Note: the PDK is modified. The flow below ran on ASAP7 with modified .lib files, in which the cells' delays, pin capacitances and power were randomly rescaled. The results are therefore not those of the original ASAP7. The other PDK files (.lef, .gds, wire RC) are unchanged.

<file path="config.mk">
export PLATFORM = asap7
export DESIGN_NAME = seq_divider16x8
export DESIGN_NICKNAME = d
export VERILOG_FILES = /design/src/rtl/seq_divider16x8.sv
export SDC_FILE = /design/constraint.sdc
export NUM_CORES = 1
export LEC_CHECK = 0
export BUFFER_PORTS_ARGS = -buffer_cell BUFx2_ASAP7_75t_R
export CAP_MARGIN = 20
export CORE_ASPECT_RATIO = 1.2
export CORE_UTILIZATION = 45
export CORNER = TC
export DETAILED_ROUTE_END_ITERATION = 8
export HOLD_SLACK_MARGIN = 10.0
export PLACE_DENSITY = 0.67
export SETUP_SLACK_MARGIN = 10.0
export SLEW_MARGIN = 10
export SYNTH_ARGS = -nofsm -noshare
export SYNTH_HDL_FRONTEND = slang
export SYNTH_SLANG_ARGS = --single-unit
export TC_NLDM_LIB_FILES = /design/modified/asap7sc7p5t_AO_RVT_TT_nldm_211120.lib /design/modified/asap7sc7p5t_INVBUF_RVT_TT_nldm_220122.lib /design/modified/asap7sc7p5t_OA_RVT_TT_nldm_211120.lib /design/modified/asap7sc7p5t_SIMPLE_RVT_TT_nldm_211120.lib /design/modified/asap7sc7p5t_SEQ_RVT_TT_nldm_220123.lib
</file>
<file path="constraint.sdc">
# times in ps, capacitances in fF
create_clock -name clk -period 1330 [get_ports clk]
set_input_delay 266 -clock clk [delete_from_list [all_inputs] [get_ports clk]]
set_output_delay 266 -clock clk [all_outputs]
set_load 0.5 [all_outputs]
</file>
<file path="src/rtl/seq_divider16x8.sv">
// Iterative restoring divider: 2*WIDTH-bit dividend / WIDTH-bit divisor.
// Produces one quotient bit per clock. Valid/ready handshakes on both sides.
// Divide-by-zero and quotient overflow are detected up front and answered
// in a single cycle.
module seq_divider16x8 #(
  parameter int WIDTH = 8
) (
  input  logic                 clk,
  input  logic                 rst_n,
  input  logic                 in_valid,
  output logic                 in_ready,
  input  logic [2*WIDTH-1:0]   dividend,
  input  logic [WIDTH-1:0]     divisor,
  output logic                 out_valid,
  input  logic                 out_ready,
  output logic [WIDTH-1:0]     quotient,
  output logic [WIDTH-1:0]     remainder,
  output logic                 div_zero,
  output logic                 ovf
);

  localparam int CW = (WIDTH > 1) ? $clog2(WIDTH) : 1;
  localparam logic [WIDTH-1:0] ONES = '1;
  localparam logic [CW-1:0]    LAST_STEP = CW'(WIDTH - 1);

  typedef enum logic [1:0] {
    IDLE = 2'd0,
    CALC = 2'd1,
    DONE = 2'd2
  } state_t;

  state_t           state_q, state_d;
  logic [CW-1:0]    cnt_q, cnt_d;
  logic [WIDTH-1:0] rem_q, rem_d;      // partial remainder R
  logic [WIDTH-1:0] quo_q, quo_d;      // shifting dividend low half / quotient Q
  logic [WIDTH-1:0] dvs_q, dvs_d;      // divisor captured at accept
  logic [WIDTH-1:0] quotient_q, quotient_d;
  logic [WIDTH-1:0] remainder_q, remainder_d;
  logic             div_zero_q, div_zero_d;
  logic             ovf_q, ovf_d;

  logic [WIDTH:0]   diff;
  logic [WIDTH-1:0] rem_step;
  logic [WIDTH-1:0] quo_step;
  logic [WIDTH-1:0] dividend_hi;
  logic [WIDTH-1:0] dividend_lo;

  assign dividend_hi = dividend[2*WIDTH-1:WIDTH];
  assign dividend_lo = dividend[WIDTH-1:0];

  // One restoring step: trial-subtract the divisor from the shifted remainder.
  // R < divisor always holds, so a non-negative difference fits in WIDTH bits.
  always_comb begin
    diff = {rem_q, quo_q[WIDTH-1]} - {1'b0, dvs_q};
    if (!diff[WIDTH]) begin
      rem_step = diff[WIDTH-1:0];
      quo_step = {quo_q[WIDTH-2:0], 1'b1};
    end else begin
      rem_step = {rem_q[WIDTH-2:0], quo_q[WIDTH-1]};
      quo_step = {quo_q[WIDTH-2:0], 1'b0};
    end
  end

  // Next-state and datapath-load logic; everything holds unless changed.
  always_comb begin
    state_d     = state_q;
    cnt_d       = cnt_q;
    rem_d       = rem_q;
    quo_d       = quo_q;
    dvs_d       = dvs_q;
    quotient_d  = quotient_q;
    remainder_d = remainder_q;
    div_zero_d  = div_zero_q;
    ovf_d       = ovf_q;
    unique case (state_q)
      IDLE: begin
        if (in_valid) begin
          if (divisor == '0) begin
            state_d     = DONE;
            div_zero_d  = 1'b1;
            ovf_d       = 1'b0;
            quotient_d  = ONES;
            remainder_d = dividend_lo;
          end else if (dividend_hi >= divisor) begin
            // Quotient would need more than WIDTH bits.
            state_d     = DONE;
            div_zero_d  = 1'b0;
            ovf_d       = 1'b1;
            quotient_d  = ONES;
            remainder_d = ONES;
          end else begin
            state_d    = CALC;
            rem_d      = dividend_hi;
            quo_d      = dividend_lo;
            dvs_d      = divisor;
            cnt_d      = '0;
            div_zero_d = 1'b0;
            ovf_d      = 1'b0;
          end
        end
      end
      CALC: begin
        rem_d = rem_step;
        quo_d = quo_step;
        cnt_d = cnt_q + 1'b1;
        if (cnt_q == LAST_STEP) begin
          state_d     = DONE;
          quotient_d  = quo_step;
          remainder_d = rem_step;
        end
      end
      DONE: begin
        if (out_ready) begin
          state_d = IDLE;
        end
      end
      default: begin
        state_d = IDLE;
      end
    endcase
  end

  // State and datapath registers with synchronous active-low reset.
  always_ff @(posedge clk) begin
    if (!rst_n) begin
      state_q     <= IDLE;
      cnt_q       <= '0;
      rem_q       <= '0;
      quo_q       <= '0;
      dvs_q       <= '0;
      quotient_q  <= '0;
      remainder_q <= '0;
      div_zero_q  <= 1'b0;
      ovf_q       <= 1'b0;
    end else begin
      state_q     <= state_d;
      cnt_q       <= cnt_d;
      rem_q       <= rem_d;
      quo_q       <= quo_d;
      dvs_q       <= dvs_d;
      quotient_q  <= quotient_d;
      remainder_q <= remainder_d;
      div_zero_q  <= div_zero_d;
      ovf_q       <= ovf_d;
    end
  end

  assign in_ready  = (state_q == IDLE);
  assign out_valid = (state_q == DONE);
  assign quotient  = quotient_q;
  assign remainder = remainder_q;
  assign div_zero  = div_zero_q;
  assign ovf       = ovf_q;

endmodule

</file>
<file path="asap7_excerpts/config.mk">
# Excerpt of asap7/config.mk
# A value set with ?= is a default, which the design's own settings replace.
export DONT_USE_CELLS          = *x1p*_ASAP7* *xp*_ASAP7*
export DONT_USE_CELLS          += SDF* ICG*
export PLACE_DENSITY ?= 0.60
export MIN_ROUTING_LAYER       ?= M2
export MIN_CLK_ROUTING_LAYER   ?= M4
export MAX_ROUTING_LAYER       ?= M7
</file>
<file path="asap7_excerpts/tech.lef">
# Excerpt of asap7/lef/asap7_tech_1x_201209.lef
LAYER M2
  TYPE ROUTING ;
  DIRECTION HORIZONTAL ;
  WIDTH 0.018 ;
  PITCH 0.045 0.036 ;
END M2
LAYER M3
  TYPE ROUTING ;
  DIRECTION VERTICAL ;
  PITCH 0.036 ;
  WIDTH 0.018 ;
END M3
LAYER M4
  TYPE ROUTING ;
  DIRECTION HORIZONTAL ;
  PITCH 0.048 ;
  WIDTH 0.024 ;
END M4
LAYER M5
  TYPE ROUTING ;
  DIRECTION VERTICAL ;
  PITCH 0.048 ;
  WIDTH 0.024 ;
END M5
LAYER M6
  TYPE ROUTING ;
  DIRECTION HORIZONTAL ;
  PITCH 0.064 ;
  WIDTH 0.032 ;
END M6
LAYER M7
  TYPE ROUTING ;
  DIRECTION VERTICAL ;
  PITCH 0.064 ;
  WIDTH 0.032 ;
  TYPE ROUTING ;
  DIRECTION VERTICAL ;
END M7
# Excerpt of asap7/lef/asap7sc7p5t_28_R_1x_220121a.lef
SITE asap7sc7p5t
  CLASS CORE ;
  SIZE 0.054 BY 0.270 ;
END asap7sc7p5t
</file>
<file path="asap7_excerpts/setRC.tcl">
# Excerpt of asap7/setRC.tcl
# kohm/um and fF/um, for estimates until the routed wires are extracted.
set_layer_rc -layer M2 -resistance 4.62311E-02 -capacitance 1.84542E-01
set_layer_rc -layer M3 -resistance 3.63251E-02 -capacitance 1.53955E-01
set_layer_rc -layer M4 -resistance 2.03083E-02 -capacitance 1.89434E-01
set_layer_rc -layer M5 -resistance 1.93005E-02 -capacitance 1.71593E-01
set_layer_rc -layer M6 -resistance 1.18619E-02 -capacitance 1.76146E-01
set_layer_rc -layer M7 -resistance 1.25311E-02 -capacitance 1.47030E-01
set_wire_rc -signal -resistance 3.23151E-02 -capacitance 1.73323E-01
set_wire_rc -clock -resistance 5.13971E-02 -capacitance 1.44549E-01
</file>
<file path="asap7_excerpts/modified/cells.lib">
/* Modified .lib (not the original ASAP7 values) */
/* Excerpt of the modified library that the flow read. Cells: for some kinds of gate, the type with
   the most instances after synthesis of run 1. It also covers part of the worst setup path after
   layout of run 1. Delay tables are given for some arcs of that path, cut to the rows and columns
   near its slews and loads. Of an arc's conditions, only those that set its delay on the path are
   kept. The other tables are samples, cut to their first index points. All files have the units and
   conditions of the first. Other cells, attributes and tables are omitted. */
/* /design/modified/asap7sc7p5t_AO_RVT_TT_nldm_211120.lib (modified) */
library (asap7sc7p5t_AO_RVT_TT_nldm_211120) {
  delay_model : table_lookup;
  capacitive_load_unit (1,ff);
  leakage_power_unit : "1pW";
  time_unit : "1ps";
  voltage_unit : "1V";
  nom_voltage : 0.7;
  lu_table_template (delay_template_7x7_x1) {
    variable_1 : input_net_transition;
    variable_2 : total_output_net_capacitance;
  }
  cell (AO21x1_ASAP7_75t_R) {
    area : 0.08748;
    leakage_power () {
      value : 116.48;
    }
    pin (Y) {
      direction : output;
      function : "(A1 * A2) + (B)";
      timing () {
        related_pin : "B";
        timing_sense : positive_unate;
        timing_type : combinational;
        when : "(!A1 * A2)";
        cell_fall (delay_template_7x7_x1) {
          index_1 ("80, 160");
          index_2 ("0.72, 1.44");
          values ( \
            "56.2384, 61.4843", \
            "70.5773, 76.1982" \
          );
        }
      }
    }
    pin (A1) {
      direction : input;
      capacitance : 0.45038;
    }
    pin (A2) {
      direction : input;
      capacitance : 0.461716;
    }
    pin (B) {
      direction : input;
      capacitance : 0.462297;
    }
  }
  cell (AO33x2_ASAP7_75t_R) {
    area : 0.1458;
    pin (Y) {
      direction : output;
      function : "(A1 * A2 * A3) + (B1 * B2 * B3)";
      timing () {
        related_pin : "A3";
        timing_sense : positive_unate;
        timing_type : combinational;
        when : "(A1 * A2 * B1 * B2 * !B3)";
        cell_fall (delay_template_7x7_x1) {
          index_1 ("10, 20");
          index_2 ("1.44, 2.88");
          values ( \
            "69.3866, 76.2002", \
            "73.729, 80.5512" \
          );
        }
      }
    }
    pin (A1) {
      direction : input;
      capacitance : 0.399076;
    }
    pin (A2) {
      direction : input;
      capacitance : 0.347462;
    }
    pin (A3) {
      direction : input;
      capacitance : 0.374354;
    }
    pin (B1) {
      direction : input;
      capacitance : 0.425611;
    }
    pin (B2) {
      direction : input;
      capacitance : 0.378989;
    }
    pin (B3) {
      direction : input;
      capacitance : 0.396118;
    }
  }
}
/* /design/modified/asap7sc7p5t_INVBUF_RVT_TT_nldm_220122.lib (modified) */
library (asap7sc7p5t_INVBUF_RVT_TT_nldm_211120) {
  lu_table_template (delay_template_7x7_x1) {
    variable_1 : input_net_transition;
    variable_2 : total_output_net_capacitance;
  }
  power_lut_template (power_template_7x7_x1) {
    variable_1 : input_transition_time;
    variable_2 : total_output_net_capacitance;
  }
  cell (BUFx2_ASAP7_75t_R) {
    area : 0.0729;
    leakage_power () {
      value : 203.275;
    }
    pin (Y) {
      direction : output;
      function : "A";
      timing () {
        related_pin : "A";
        timing_sense : positive_unate;
        timing_type : combinational;
        cell_rise (delay_template_7x7_x1) {
          index_1 ("5, 10");
          index_2 ("1.44, 2.88");
          values ( \
            "21.0811, 25.2085", \
            "23.294, 27.3347" \
          );
        }
      }
      internal_power () {
        related_pin : "A";
        rise_power (power_template_7x7_x1) {
          index_1 ("5, 10, 20");
          index_2 ("1.44, 2.88, 5.76");
          values ( \
            "0.0955862, 0.100157, 0.104285", \
            "0.0935814, 0.097773, 0.102447", \
            "0.0894086, 0.0920843, 0.0950857" \
          );
        }
      }
    }
    pin (A) {
      direction : input;
      capacitance : 0.432766;
    }
  }
  cell (INVx1_ASAP7_75t_R) {
    area : 0.04374;
    leakage_power () {
      value : 39.3923;
    }
    pin (Y) {
      direction : output;
      function : "!A";
      timing () {
        related_pin : "A";
        timing_sense : negative_unate;
        timing_type : combinational;
        cell_fall (delay_template_7x7_x1) {
          index_1 ("10, 20, 40");
          index_2 ("0.72, 1.44");
          values ( \
            "10.7982, 14.2234", \
            "14.1485, 18.724", \
            "18.5766, 24.9516" \
          );
        }
      }
    }
    pin (A) {
      direction : input;
      capacitance : 0.626127;
    }
  }
}
/* /design/modified/asap7sc7p5t_OA_RVT_TT_nldm_211120.lib (modified) */
library (asap7sc7p5t_OA_RVT_TT_nldm_211120) {
  lu_table_template (delay_template_7x7_x1) {
    variable_1 : input_net_transition;
    variable_2 : total_output_net_capacitance;
  }
  power_lut_template (power_template_7x7_x1) {
    variable_1 : input_transition_time;
    variable_2 : total_output_net_capacitance;
  }
  cell (OA211x2_ASAP7_75t_R) {
    area : 0.11664;
    leakage_power () {
      value : 117.25;
    }
    pin (Y) {
      direction : output;
      function : "(A1 * B * C) + (A2 * B * C)";
      internal_power () {
        related_pin : "C";
        when : "(!A1 * A2 * B)";
        rise_power (power_template_7x7_x1) {
          index_1 ("5, 10");
          index_2 ("1.44, 2.88");
          values ( \
            "0.125891, 0.130026", \
            "0.124573, 0.128801" \
          );
        }
      }
    }
    pin (A1) {
      direction : input;
      capacitance : 0.453926;
    }
    pin (A2) {
      direction : input;
      capacitance : 0.480724;
    }
    pin (B) {
      direction : input;
      capacitance : 0.366245;
    }
    pin (C) {
      direction : input;
      capacitance : 0.376142;
    }
  }
  cell (OA31x2_ASAP7_75t_R) {
    area : 0.2187;
    pin (Y) {
      direction : output;
      function : "(A1 * B1) + (A2 * B1) + (A3 * B1)";
      timing () {
        related_pin : "A3";
        timing_sense : positive_unate;
        timing_type : combinational;
        cell_fall (delay_template_7x7_x1) {
          index_1 ("10, 20, 40");
          index_2 ("1.44, 2.88, 5.76");
          values ( \
            "40.6284, 46.4118, 55.8945", \
            "45.2662, 51.0226, 60.5111", \
            "53.6482, 59.5736, 69.1482" \
          );
        }
      }
    }
    pin (A1) {
      direction : input;
      capacitance : 0.820033;
    }
    pin (A2) {
      direction : input;
      capacitance : 0.824275;
    }
    pin (A3) {
      direction : input;
      capacitance : 0.989185;
    }
    pin (B1) {
      direction : input;
      capacitance : 0.466674;
    }
  }
}
/* /design/modified/asap7sc7p5t_SIMPLE_RVT_TT_nldm_211120.lib (modified) */
library (asap7sc7p5t_SIMPLE_RVT_TT_nldm_211120) {
  lu_table_template (delay_template_7x7_x1) {
    variable_1 : input_net_transition;
    variable_2 : total_output_net_capacitance;
  }
  cell (AND3x1_ASAP7_75t_R) {
    area : 0.08748;
    leakage_power () {
      value : 114.866;
    }
    pin (Y) {
      direction : output;
      function : "(A * B * C)";
    }
    pin (A) {
      direction : input;
      capacitance : 0.489497;
    }
    pin (B) {
      direction : input;
      capacitance : 0.459002;
    }
    pin (C) {
      direction : input;
      capacitance : 0.458401;
    }
  }
  cell (AND4x1_ASAP7_75t_R) {
    area : 0.10206;
    pin (Y) {
      direction : output;
      function : "(A * B * C * D)";
      timing () {
        related_pin : "C";
        timing_sense : positive_unate;
        timing_type : combinational;
        cell_rise (delay_template_7x7_x1) {
          index_1 ("20, 40");
          index_2 ("11.52, 23.04");
          values ( \
            "67.5263, 106.692", \
            "70.5163, 109.697" \
          );
        }
      }
    }
    pin (A) {
      direction : input;
      capacitance : 0.493535;
    }
    pin (B) {
      direction : input;
      capacitance : 0.458592;
    }
    pin (C) {
      direction : input;
      capacitance : 0.455922;
    }
    pin (D) {
      direction : input;
      capacitance : 0.471257;
    }
  }
  cell (MAJx2_ASAP7_75t_R) {
    area : 0.13122;
    leakage_power () {
      value : 265.465;
    }
    pin (Y) {
      direction : output;
      function : "(A * B) + (A * C) + (B * C)";
      timing () {
        related_pin : "A";
        timing_sense : positive_unate;
        timing_type : combinational;
        cell_rise (delay_template_7x7_x1) {
          index_1 ("5, 10");
          index_2 ("1.44, 2.88");
          values ( \
            "25.9497, 30.5544", \
            "27.7162, 32.3117" \
          );
        }
      }
    }
    pin (A) {
      direction : input;
      capacitance : 0.555785;
    }
    pin (B) {
      direction : input;
      capacitance : 1.04877;
    }
    pin (C) {
      direction : input;
      capacitance : 0.891879;
    }
  }
  cell (NAND2x1_ASAP7_75t_R) {
    area : 0.08748;
    leakage_power () {
      value : 71.1637;
    }
    pin (Y) {
      direction : output;
      function : "(!A) + (!B)";
      timing () {
        related_pin : "A";
        timing_sense : negative_unate;
        timing_type : combinational;
        cell_rise (delay_template_7x7_x1) {
          index_1 ("5, 10, 20");
          index_2 ("0.72, 1.44, 2.88");
          values ( \
            "13.3865, 17.2103, 24.6684", \
            "15.5993, 19.5487, 26.9819", \
            "20.3184, 24.1933, 31.7186" \
          );
        }
      }
    }
    pin (A) {
      direction : input;
      capacitance : 0.92087;
    }
    pin (B) {
      direction : input;
      capacitance : 0.921008;
    }
  }
  cell (NOR2x1_ASAP7_75t_R) {
    area : 0.08748;
    leakage_power () {
      value : 89.4485;
    }
    pin (Y) {
      direction : output;
      function : "(!A * !B)";
      timing () {
        related_pin : "B";
        timing_sense : negative_unate;
        timing_type : combinational;
        cell_fall (delay_template_7x7_x1) {
          index_1 ("80, 160, 320");
          index_2 ("2.88, 5.76, 11.52");
          values ( \
            "42.1253, 58.4431, 83.66", \
            "56.75, 79.3086, 112.918", \
            "76.4224, 107.356, 152.53" \
          );
        }
      }
    }
    pin (A) {
      direction : input;
      capacitance : 1.11151;
    }
    pin (B) {
      direction : input;
      capacitance : 1.12907;
    }
  }
  cell (OR3x1_ASAP7_75t_R) {
    area : 0.08748;
    leakage_power () {
      value : 113.604;
    }
    pin (Y) {
      direction : output;
      function : "(A) + (B) + (C)";
      timing () {
        related_pin : "A";
        timing_sense : positive_unate;
        timing_type : combinational;
        cell_rise (delay_template_7x7_x1) {
          index_1 ("5, 10, 20");
          index_2 ("0.72, 1.44, 2.88");
          values ( \
            "13.4377, 16.5286, 22.4025", \
            "15.1302, 18.2152, 24.0984", \
            "18.034, 21.1265, 27.0161" \
          );
        }
      }
    }
    pin (A) {
      direction : input;
      capacitance : 0.508698;
    }
    pin (B) {
      direction : input;
      capacitance : 0.475633;
    }
    pin (C) {
      direction : input;
      capacitance : 0.475879;
    }
  }
  cell (XNOR2x2_ASAP7_75t_R) {
    area : 0.16038;
    leakage_power () {
      value : 321.69;
    }
    pin (Y) {
      direction : output;
      function : "(A * B) + (!A * !B)";
      timing () {
        related_pin : "A";
        timing_sense : positive_unate;
        timing_type : combinational;
        when : "B";
        cell_rise (delay_template_7x7_x1) {
          index_1 ("5, 10, 20");
          index_2 ("1.44, 2.88");
          values ( \
            "34.8568, 40.7394", \
            "36.6946, 42.5765", \
            "40.2731, 46.1354" \
          );
        }
      }
    }
    pin (A) {
      direction : input;
      capacitance : 0.992108;
    }
    pin (B) {
      direction : input;
      capacitance : 0.959155;
    }
  }
}
/* /design/modified/asap7sc7p5t_SEQ_RVT_TT_nldm_220123.lib (modified) */
library (asap7sc7p5t_SEQ_RVT_TT_nldm_220123) {
  lu_table_template (delay_template_7x7) {
    variable_1 : input_net_transition;
    variable_2 : total_output_net_capacitance;
  }
  power_lut_template (passive_power_template_7x1) {
    variable_1 : input_transition_time;
  }
  cell (DFFHQNx1_ASAP7_75t_R) {
    area : 0.2916;
    leakage_power () {
      value : 165.411;
    }
    pin (QN) {
      direction : output;
      function : "IQN";
      timing () {
        related_pin : "CLK";
        timing_sense : non_unate;
        timing_type : rising_edge;
        cell_rise (delay_template_7x7) {
          index_1 ("5, 10");
          index_2 ("0.72, 1.44");
          values ( \
            "62.3578, 68.8388", \
            "64.653, 71.1413" \
          );
        }
      }
    }
    pin (CLK) {
      direction : input;
      capacitance : 0.455747;
      internal_power () {
        when : "(!D * !QN)";
        fall_power (passive_power_template_7x1) {
          index_1 ("5, 10");
          values ( \
            "0.390209, 0.387875" \
          );
        }
      }
    }
    pin (D) {
      direction : input;
      capacitance : 0.536469;
    }
    ff (IQN,IQNN) {
      clocked_on : "CLK";
      next_state : "!D";
    }
  }
}
</file>
The following results are with the modified .lib, not the original.
# Word-level counts from Yosys, hierarchy flattened
# Index checks and enable logic that the tools add are counted.
# classes
n_addsub	2
multipliers	0
n_div	0
magnitude_cmp	1
n_eq_ne	9
shifts	0
muxes	32
bitwise	2
reduce_logical	8
# ops
operator	n
8-bit 2-to-1 mux	14
8-bit case mux with 2 select lines	4
4-bit AND reduction	3
2-bit 2-to-1 mux	5
3-bit 2-to-1 mux	3
9-bit by 8-bit subtractor with 9-bit output	1
8-bit greater-or-equal comparator	1
8-bit logical NOT	1
2-bit inequality test (second input constant)	4
2-bit case mux with 3 select lines	1
3-bit case mux with 2 select lines	1
1-bit 2-to-1 mux	4
3-bit by 1-bit adder with 3-bit output (second input constant)	1
3-bit == test (second input constant)	1
3-bit by 1-bit inequality test with 1-bit output (second input constant)	1
3-bit AND reduction	1
2-bit by 1-bit == test with 1-bit output (second input constant)	1
2-bit == test (second input constant)	1
2-bit logical NOT	1
2-bit by 1-bit inequality test with 1-bit output (second input constant)	1
1-bit NOT	2
2-bit AND reduction	1
2-bit nonzero test	1
# totals
register_bits	47
latch_bits	0
mem_bits_rw	0
mem_bits_ro	0
elab_cells	63
memories	0

# Depth between registers and ports, before layout
# Gate-level depths: netlist of run 1.
# depth
word_depth	5
ltp_mapped	13
depth_no_buf	12

# Least setup slack after synthesis of run 1
# Ideal clock, no wire load.
# synth_timing
path_type	input -> register
start	input divisor[1]
end	register rem_q[7]
arrival_ps	648.4
t_required_ps	1322.4
setup_slack_ps	674.0
path_stages	11
n_path_buf	3
cell_sequence	INVx1 > OA211x2 > OA31x2 > OAI21x1 > AND4x1 > BUFx2 > BUFx2 > NOR2x1 > AO21x1 > OA211x2 > BUFx2
# synth_between
elab_chain_len	3
elab_cells_between_ends	5
classes_between	order compare (1); eq/ne (2); reduce/logical (2)
# synth_lines
item	line_no	text
start: declaration	13	input logic [WIDTH-1:0] divisor,
8-bit greater-or-equal comparator or 8-bit logical NOT (tied branches)	84, 78	
2-bit inequality test (no source line)	-	
4-bit AND reduction (no source line) *	-	
end signal: assignment	138	rem_q <= rem_d;
end: declaration	34	logic [WIDTH-1:0] rem_q, rem_d;
# Every way passes the cells marked *; elsewhere a longest branch is shown, timed or not.
# A chain may end at the register's enable or synchronous reset.

# Final worst setup path of run 1
# layout_timing
start	input divisor[1]
end	register cnt_q[2]
# layout_between
elab_chain_len	3
elab_cells_between_ends	5
classes_between	order compare (1); eq/ne (2); reduce/logical (2)
# layout_lines
item	line_no	text
8-bit greater-or-equal comparator or 8-bit logical NOT (tied branches)	84, 78	
2-bit inequality test (no source line)	-	
4-bit AND reduction (no source line) *	-	
end signal: assignment	137	cnt_q <= cnt_d;
end: declaration	33	logic [CW-1:0] cnt_q, cnt_d;
# Marked as above.

# The excerpt's cells in the synthesized netlist of run 1
# synth_cell_usage
cell_type	n	total_area_um2
BUFx2	60	4.374
INVx1	52	2.274
DFFHQNx1	47	13.705
OA211x2	44	5.132
NAND2x1	25	2.187
AO21x1	24	2.100
OR3x1	19	1.662
AND3x1	14	1.225
NOR2x1	11	0.962
XNOR2x2	10	1.604
MAJx2	6	0.787
OA31x2	2	0.437
AND4x1	2	0.204
AO33x2	1	0.146
other types (19)	69	7.727
all cells	386	44.527

# Worst setup path after layout of run 1, arc by arc
# With extracted wires. A load is pins plus wire; the timer also models wire resistance, so a delay can differ from the table's value at that load.
# layout_launch
path_type	input -> register
input_arrival_ps	266.0
# layout_arcs
cell_type	pins	edges	wire_delay_in_ps	input_slew_ps	fanout	load_cap_fF	cell_delay_ps	out_arrival_ps
BUFx2	A to Y	rise to rise	0.0	0.1	3	1.66	19.5	285.6
INVx1	A to Y	rise to fall	0.1	14.3	2	1.08	14.2	299.8
OA211x2	C to Y	fall to fall	0.1	15.5	1	1.09	64.5	364.4
OA31x2	A3 to Y	fall to fall	0.1	22.9	1	1.06	44.9	409.4
OAI21x1	A1 to Y	fall to rise	0.1	19.3	3	1.56	29.7	439.2
AND4x1	C to Y	rise to rise	0.1	36.7	23	19.69	94.6	533.9
NOR2x1	B to Y	rise to fall	6.6	165.2	13	8.67	96.9	637.4
AO21x1	B to Y	fall to fall	1.0	119.2	1	0.42	61.0	699.3
AO33x2	A3 to Y	fall to fall	0.0	16.4	1	0.64	68.4	767.8
# layout_capture
arrival_ps	767.8
t_required_ps	1396.3
setup_slack_ps	628.5

The following results are with the modified .lib, not the original.
==> impl_metrics.yaml, run 1 <==
setup_path:
  path_class: "in -> reg"
  crit_arrival_ps: 768
  cp.required_ps: 1396
  critPathLaunchType: "input pin"
  ff2ff_setup_slack_ps: 759
  path_max_fanout: 23
  cp-end-kind: "flip-flop"
clock_tree:
  cts_made_buffers: 5
  cts_max_level: 2
  cts_tree: "done"
  cts_resized: 0
  postCtsSetupBuffers: 0
  clk_pin_slew_ps: 31
  cts_buffer_depth: 2
  insertion_delay_ps: 70
  holdBufCountCts: 0
  root_buffer: "BUFx4"
  clkSinkCount: 47
synth:
  yosysWarnings: 1
  synth_fp_nets: 416
  syn_inst: 386
  yosysSeqAreaShare_pct: 30.8
  syn_area_um2: 44.5
  yosys.cell_types.count: 33
  postSynthAreaPerCell_um2: 0.115
  ys_ff_latch: 47
detailed_routing:
  wl_um: 815
  drt_iter0_markers: 145
  via_count: 3021
  post_drt_wl_per_cell_um: 1.78
  drc_errors: 0
  drtAntennaViolNets: 0
  via_per_inst: 6.61
  first_pass_iters: 3
grt:
  grt_start_max_net_pins: 45
  grt_pass1_vias: 2811
  grt_usage_pct: 7.03
  grt_pass1_wl_um: 1290
  gr-total-overflow: 0
timing:
  rsz0062_at_grt: "no"
  maxClockFrequency_mhz: 1430
  post-route-min-period_ps: 702
  finalSetupViolCount: 0
  period_share_pct: 52.7
  timing.slew.headroom_pct: 48.4
  max_slew.worst_pin.slew_ps: 165
  fin_tns_setup_ps: 0
  finalClockSkew_ps: 3.46
  whs_ps: 80.3
  drv_slew: 0
  hold_viol: 0
finish:
  fill_cells: 549
  n_antenna_cell: 0
  layout-drive-gt1-share_pct: 42.2
  fin_nets: 406
  syn2layout_area_growth_pct: 3.70
power:
  vdd_drop_max_v: 0.000681
  leakage_nw: 36.6
  power.density_nw_per_um2: 2140
flow_run:
  cap_violations: 0
placement:
  gp_congestion: 0.535
  dp_hpwl_um: 615
  port_buffers: 47
hold_path:
  min_path_type: "reg -> reg"
run_status:
  status: "completed"
floorplan:
  start_util_pct: 45.7
  ioPinCount: 48
  core-area_um2: 97.4
  die_w_um: 11.1
  row_count: 40
  fp.dieArea_um2: 143
  die_h_um: 12.9
-- through the flow --
stage                     power [W]  instances  worst slack [ps]  utilization [%]  cell area [um2]
after global routing       0.000103        457               619             47.4             46.2
after floorplan           0.0000777        386               674                -             44.5
after CTS                 0.0000993        457               636             47.4             46.2
after global placement    0.0000802        449               563             46.5             45.3
final                     0.0000986        457               628             47.4             46.2
after detailed placement  0.0000805        449               554             46.5             45.3
-- critical path, stage by stage --
cell	delay (ps)
BUFx2	20
INVx1	14
OA211x2	64
OA31x2	45
OAI21x1	30
AND4x1	95
NOR2x1	97
AO21x1	61
AO33x2	68
-- per-layer routing --
layer / routed length (um) / track usage (%) / vias up
M3: 404 / 14.6 / 148
M6: 0 / 0 / 0
M7: 0 / 0 / -
M5: 21 / 2.08 / 0
M4: 64 / 2.05 / 22
M1: - / - / 1237
M2: 324 / 15.4 / 1614
-- layout by cell type (no fill, tap or decap), types with 2 or more instances in the layout --
cell	n
INVx1	52
DFFHQNx1	47
BUFx2	47
OA211x2	44
NAND2x1	25
AO21x1	24
OR3x1	19
AND3x1	14
AND2x2	13
NOR2x1	11
OA21x2	10
XNOR2x2	10
OR2x2	10
MAJx2	6
BUFx4	6
OR4x1	5
AOI21x1	5
AO221x1	4
AO22x1	3
OAI21x1	3
INVx2	2
OA222x2	2
OA31x2	2
AND4x1	2
FAx1	2
BUFx6f	2
-- final timing paths --
kind                     start      endpoint  cells past startpoint
hold reg to reg   remainder[7]  remainder[7]                      2
hold / removal    remainder[7]  remainder[7]                      2
setup reg to reg      dvs_q[0]      rem_q[0]                     10
setup / recovery    divisor[1]      cnt_q[2]                      9
-- layout make-up --
| cell class | count | area (um2) | area share (%) |
|---|---|---|---|
| timing repair buffer | 48 | 3.51 | 7.61 |
| clock buffer | 8 | 0.904 | 1.96 |
| multi-input combinational | 219 | 23.2 | 50.3 |
| tap | 80 | 2.33 | 5.05 |
| inverter | 55 | 2.49 | 5.40 |
| sequential | 47 | 13.7 | 29.7 |
-- registers in the layout, summed over array words and instances (netlist names) --
signal,count
state_q,2
quo_q,8
dvs_q,8
div_zero,1
ovf,1
quotient,8
rem_q,8
remainder,8
cnt_q,3
-- synthesized netlist by cell type (all sizes together) --
| master | count | area [um2] |
|---|---|---|
| AND2 | 13 | 1.14 |
| AND3 | 14 | 1.22 |
| AND4 | 2 | 0.204 |
| AO21 | 24 | 2.10 |
| AO22 | 3 | 0.394 |
| AO221 | 4 | 0.583 |
| AO33 | 1 | 0.146 |
| AOI21 | 5 | 0.583 |
| AOI22 | 1 | 0.146 |
| BUF | 65 | 5.10 |
| DFFHQN | 47 | 13.7 |
| FA | 2 | 0.408 |
| INV | 55 | 2.49 |
| MAJ | 6 | 0.787 |
| NAND2 | 25 | 2.19 |
| NOR2 | 11 | 0.962 |
| OA21 | 10 | 1.02 |
| OA211 | 44 | 5.13 |
| OA22 | 1 | 0.146 |
| OA222 | 2 | 0.350 |
| OA31 | 2 | 0.437 |
| OAI21 | 3 | 0.350 |
| OR2 | 10 | 0.875 |
| OR3 | 19 | 1.66 |
| OR4 | 5 | 0.510 |
| OR5 | 1 | 0.117 |
| XNOR2 | 10 | 1.60 |
| XOR2 | 1 | 0.160 |
-- kinds of logic (layout without fill, tap and decap cells) --
logic type | Yosys count | after routing | synth area share, %
AND/OR/NAND/NOR | 100 | 100 | 19.9
flip-flops | 47 | 47 | 30.8
adder cells (fa/ha/maj) | 8 | 8 | 2.69
XOR/XNOR | 11 | 11 | 3.96
buffers and inverters | 120 | 111 | 17.1
AO/OA/AOI/OAI | 100 | 100 | 25.6
-- report_power, final --
group          internal [W]  switching (W)
registers         0.0000336     0.00000479
clock network    0.00000663      0.0000127
logic             0.0000183      0.0000226
(Power assumes the default switching activity.)
==> run 2: changes to the inputs <==
==> constraint.sdc (replaced) <==
# times in ps, capacitances in fF
create_clock -name clk -period 730 [get_ports clk]
set_input_delay 146 -clock clk [delete_from_list [all_inputs] [get_ports clk]]
set_output_delay 146 -clock clk [all_outputs]
set_load 0.5 [all_outputs]
The following results are with the modified .lib, not the original.
==> run 2 against run 1 <==
Register-to-register slack worse by 600 ps. Critical path depth up 1. Die area unchanged. Global-route usage up 0.13 points. First-iteration DRC count down 46%. Sequential share of layout area about the same. Via count up 1.7%. Combinational power up 83%. Non-clock buffer count up 2. Clock skew up 1.8 ps. Final cell count up 0.44%. Wire length up 0.25%. Largest cell class unchanged.
==> impl_metrics.yaml, run 2 (same netlist as run 1, synthesis figures left out) <==
run_status:
  status: "completed"
detailed_routing:
  via_count: 3071
  drtAntennaViolNets: 0
  drt_iter0_markers: 79
  post_drt_wl_per_cell_um: 1.78
  first_pass_iters: 4
  drc_errors: 0
  via_per_inst: 6.69
  wl_um: 817
setup_path:
  path_class: "reg -> reg"
  critPathLaunchType: "flip-flop"
  crit_chain: "INVx1 -> AND2x2 -> FAx1 -> MAJx2 -> OA21x2 -> OA31x2 -> XOR2x2 -> OA211x2 -> AO221x1 -> OA211x2"
  slowest_delay_ps: 78
  crit_arrival_ps: 646
  cp-end-kind: "flip-flop"
  worst_path_most_repeated_cell: "OA211x2"
  slowest_stage: "DFFHQNx1"
  cp.required_ps: 802
  path_max_fanout: 12
timing:
  timing.slew.headroom_pct: 51.0
  finalClockSkew_ps: 5.21
  fin_tns_setup_ps: 0
  drv_slew: 0
  worst_slack_ps: 157
  max_slew.worst_pin.slew_ps: 157
  hold_viol: 0
  rsz0062_at_grt: "no"
  finalSetupViolCount: 0
  post-route-min-period_ps: 573
  maxClockFrequency_mhz: 1740
  period_share_pct: 78.6
  whs_ps: 83.7
clock_tree:
  holdBufCountCts: 0
  cts_resized: 0
  clkSinkCount: 47
  cts_max_level: 2
  cts_buffer_depth: 2
  root_buffer: "BUFx4"
  postCtsSetupBuffers: 0
  clk_pin_slew_ps: 36
  cts_made_buffers: 5
  cts_tree: "done"
  insertion_delay_ps: 73
grt:
  grt_pass1_wl_um: 1330
  grt_start_max_net_pins: 45
  grt_usage_pct: 7.15
  gr-total-overflow: 0
  grt_pass1_vias: 2885
floorplan:
  core-area_um2: 97.4
  die_h_um: 12.9
  ioPinCount: 48
  fp.dieArea_um2: 143
  die_w_um: 11.1
  start_util_pct: 45.7
  row_count: 40
power:
  vdd_drop_max_v: 0.000986
  leakage_nw: 36.5
  power.density_nw_per_um2: 3890
finish:
  multi_input_comb_area_um2: 23.2
  fin_nets: 408
  fill_cells: 532
  syn2layout_area_growth_pct: 3.86
  n_antenna_cell: 0
  fin_area_um2: 46.2
  final_common_cell: "INVx1"
  layout_common_cells: "INVx1, DFFHQNx1, BUFx2"
  regArea_um2: 13.7
  fin_util_pct: 47.5
  layout-drive-gt1-share_pct: 42.5
placement:
  dp_hpwl_um: 617
  port_buffers: 47
  dpl_cell_area_um2: 45.4
  place_ws_ps: 148
  gp_congestion: 0.516
flow_run:
  cap_violations: 0
hold_path:
  min_path_type: "reg -> reg"
run 2: changes by cell type in the layout (fill, tap and decap cells not counted), sizes merged:
cell / delta
INV: +3
BUF: -1
run 2: metal layers:
layer | up-vias | wire length [um] | track usage, % | share of wire [%]
M1 | 1241 | - | - | -
M2 | 1670 | 312 | 15.1 | 38
M3 | 139 | 415 | 15.4 | 51
M4 | 21 | 65 | 2.05 | 8.0
M5 | 0 | 23 | 2.05 | 2.8
M6 | 0 | 0 | 0 | 0
M7 | - | 0 | 0 | 0
run 2: area by class of cell:
| type | instances | area share, % |
|---|---|---|
| multi-input combinational | 219 | 50.2 |
| sequential | 47 | 29.6 |
| timing repair buffer | 50 | 7.98 |
| inverter | 55 | 5.39 |
| tap | 80 | 5.04 |
| clock buffer | 5 | 1.10 |
| clock inverter | 3 | 0.631 |
run 2: worst paths after layout:
path,startpoint,to,slack [ps],depth (start not counted)
worst max-delay path,dvs_q[0],rem_q[0],157,10
worst min-delay path,remainder[7],remainder[7],84,2
worst max register to register,dvs_q[0],rem_q[0],157,10
worst min register to register,remainder[7],remainder[7],84,2
run 2: power breakdown:
group	switching (W)	total, W	internal (W)
registers	0.00000868	0.0000698	0.0000611
logic	0.0000412	0.0000747	0.0000335
clock network	0.0000271	0.0000353	0.00000810
run 2: worst max-delay path: cells and delay by family (launching register included):
family,cells,cell delay [ps]
flops,1,78
buf+inv,1,27
fa+ha+maj,2,78
simple gates,1,23
xor+xnor,1,77
compound gates,5,288
run 2: per-stage QoR:
step / total power (W) / cells
2_1_floorplan: 0.000141 / 386
3_3_place_gp: 0.000146 / 451
3_5_place_dp: 0.000147 / 451
4_1_cts: 0.000181 / 459
5_1_grt: 0.000188 / 459
6_report: 0.000180 / 459
==> run 3: changes to the inputs <==
--- a/config.mk
+++ b/config.mk
@@ -12,7 +12,7 @@
 export CORNER = TC
 export DETAILED_ROUTE_END_ITERATION = 8
 export HOLD_SLACK_MARGIN = 10.0
-export PLACE_DENSITY = 0.67
+export PLACE_DENSITY = 0.69
 export SETUP_SLACK_MARGIN = 10.0
 export SLEW_MARGIN = 10
 export SYNTH_ARGS = -nofsm -noshare
==> constraint.sdc (replaced) <==
# times in ps, capacitances in fF
create_clock -name clk -period 470 [get_ports clk]
set_input_delay 94 -clock clk [delete_from_list [all_inputs] [get_ports clk]]
set_output_delay 94 -clock clk [all_outputs]
set_load 0.5 [all_outputs]
The following results are with the modified .lib, not the original.
==> run 3 against run 2 <==
Final cell count up 8.5%. Power is 64% higher. Clock-buffer cell count is the same. Sequential cell count unchanged. The run now ends with negative setup slack unresolved. Maximum frequency increased by 12%. Largest cell class unchanged. Combinational power up 85%.
==> impl_metrics.yaml, run 3 (same netlist as run 1, synthesis figures left out) <==
run_status:
  status: "finished, violations left"
  violations: "negative setup slack"
grt:
  grt_pass1_wl_um: 1410
  grt_start_max_net_pins: 45
  grt_pass1_vias: 3039
  grt_usage_pct: 7.68
  gr-total-overflow: 0
  m4_usage_pct: 2.39
  use_m2_pct: 16.5
  grt_use_m3_pct: 15.9
  grt_most_used_layer: "M2"
timing:
  period_share_pct: 109
  worst_slack_ps: -43.4
  drv_slew: 0
  rsz0062_at_grt: "yes"
  post-route-min-period_ps: 513
  finalSetupViolCount: 16
  timing.slew.headroom_pct: 53.6
  maxClockFrequency_mhz: 1950
  whs_ps: 45.7
  max_slew.worst_pin.slew_ps: 149
  hold_viol: 0
  finalClockSkew_ps: 4.41
clock_tree:
  cts_made_buffers: 5
  cts_buffer_depth: 2
  clkSinkCount: 47
  clk_pin_slew_ps: 34
  insertion_delay_ps: 72
  cts_max_level: 2
  cts_tree: "done"
  root_buffer: "BUFx4"
  holdBufCountCts: 0
finish:
  final_common_cell: "INVx1"
  layout_common_cells: "INVx1, DFFHQNx1, BUFx2"
  fin_util_pct: 51.2
  n_antenna_cell: 0
  fin_nets: 447
  fill_cells: 540
  syn2layout_area_growth_pct: 12.1
  layout-drive-gt1-share_pct: 48.1
hold_path:
  min_path_type: "in -> reg"
setup_path:
  path_max_fanout: 2
  ff2ff_setup_slack_ps: -43
  path_class: "reg -> reg"
  slowest_stage: "DFFHQNx1"
  cp.required_ps: 540
  crit_arrival_ps: 583
  cp-end-kind: "flip-flop"
  crit_chain: "INVx1 -> AND2x2 -> FAx1 -> INVx1 -> FAx1 -> AO21x1 -> AO221x1 -> OA211x2 -> XNOR2x2 -> NAND2x1 -> OR2x2 -> OA211x2"
  critPathLaunchType: "flip-flop"
  slowest_delay_ps: 77
power:
  intPower_w: 0.000171
  clkPwrFrac_pct: 17.6
  netSwitchingFraction_pct: 41.9
  leakage_nw: 44.9
  vdd_drop_max_v: 0.00159
  power_frac_seq_pct: 35.7
  p_switching_w: 0.000124
  pwr-share-comb_pct: 46.7
  power.density_nw_per_um2: 5920
flow_run:
  cap_violations: 0
floorplan:
  row_count: 40
  ioPinCount: 48
  die_h_um: 12.9
  core-area_um2: 97.4
  fp.dieArea_um2: 143
  die_w_um: 11.1
  start_util_pct: 45.7
detailed_routing:
  via_count: 3221
  wl_um: 867
  drtAntennaViolNets: 0
  drc_errors: 0
  post_drt_wl_per_cell_um: 1.74
  via_per_inst: 6.47
  drt_iter0_markers: 88
  first_pass_iters: 4
placement:
  gp_congestion: 0.554
  port_buffers: 47
  dp_hpwl_um: 679
==> run 3: cell count changes in the layout (fill, tap and decap cells not counted), sizes merged <==
cell / delta
BUF: +39
==> run 3: worst max-delay path, delay by kind of cell (launching register included) <==
family                     cells  cell delay [ps]
AOI/OAI and AO/OA              4              218
DFF                            1               77
and+or+nand+nor                3               60
adders and majority gates      2               54
buffers and inverters          2               52
xor gates and xnor gates       1               50
==> run 3: per-layer routing <==
| layer | routed length, um | vias up |
|---|---|---|
| M7 | 0 | - |
| M6 | 0 | 0 |
| M5 | 30 | 0 |
| M4 | 75 | 30 |
| M3 | 436 | 152 |
| M2 | 325 | 1720 |
| M1 | - | 1319 |
==> run 3: layout make-up <==
cell class	instances	area, um2	share of cell area (%)
inverter	55	2.49	5.00
multi-input combinational	219	23.3	46.7
clock inverter	3	0.233	0.468
timing repair buffer	89	7.33	14.7
tap	80	2.33	4.68
sequential	47	13.7	27.5
clock buffer	5	0.510	1.02
==> run 3: power groups by stage <==
stage / registers (W) / clock network, W / logic, W
floorplan: 0.000108 / 0 / 0.000113
global placement: 0.000109 / 0 / 0.000131
detailed placement: 0.000109 / 0 / 0.000132
CTS: 0.000106 / 0.0000529 / 0.000137
global route: 0.000106 / 0.0000561 / 0.000146
finish: 0.000105 / 0.0000519 / 0.000138
==> run 3: repair_timing <==
action	4_1_cts	5_1_grt
endpoints found under the setup margin	18	18
resized for setup	4	2
gates cloned	1	0
pin swaps	5	3
endpoints found under the hold margin	0	0
setup buffers	1	2
==> run 3: path summary, 6_finish.rpt <==
check,depth (start not counted),startpoint,end
worst min-delay path,3,out_ready,state_q[1]
worst min register to register,2,remainder[7],remainder[7]
worst max register to register,12,dvs_q[0],rem_q[7]
worst max-delay path,12,dvs_q[0],rem_q[7]
==> run 3: metrics by stage <==
stage	cell area [um2]	cells	power, W	setup TNS [ps]	setup slack (ps)
2_1_floorplan	44.8	386	0.000221	-340	-53.0
3_3_place_gp	48.8	487	0.000240	-212	-34.6
3_5_place_dp	48.8	487	0.000241	-299	-37.6
4_1_cts	49.8	497	0.000296	-373	-41.7
5_1_grt	49.9	498	0.000309	-585	-57.8
6_report	49.9	498	0.000295	-299	-43.4
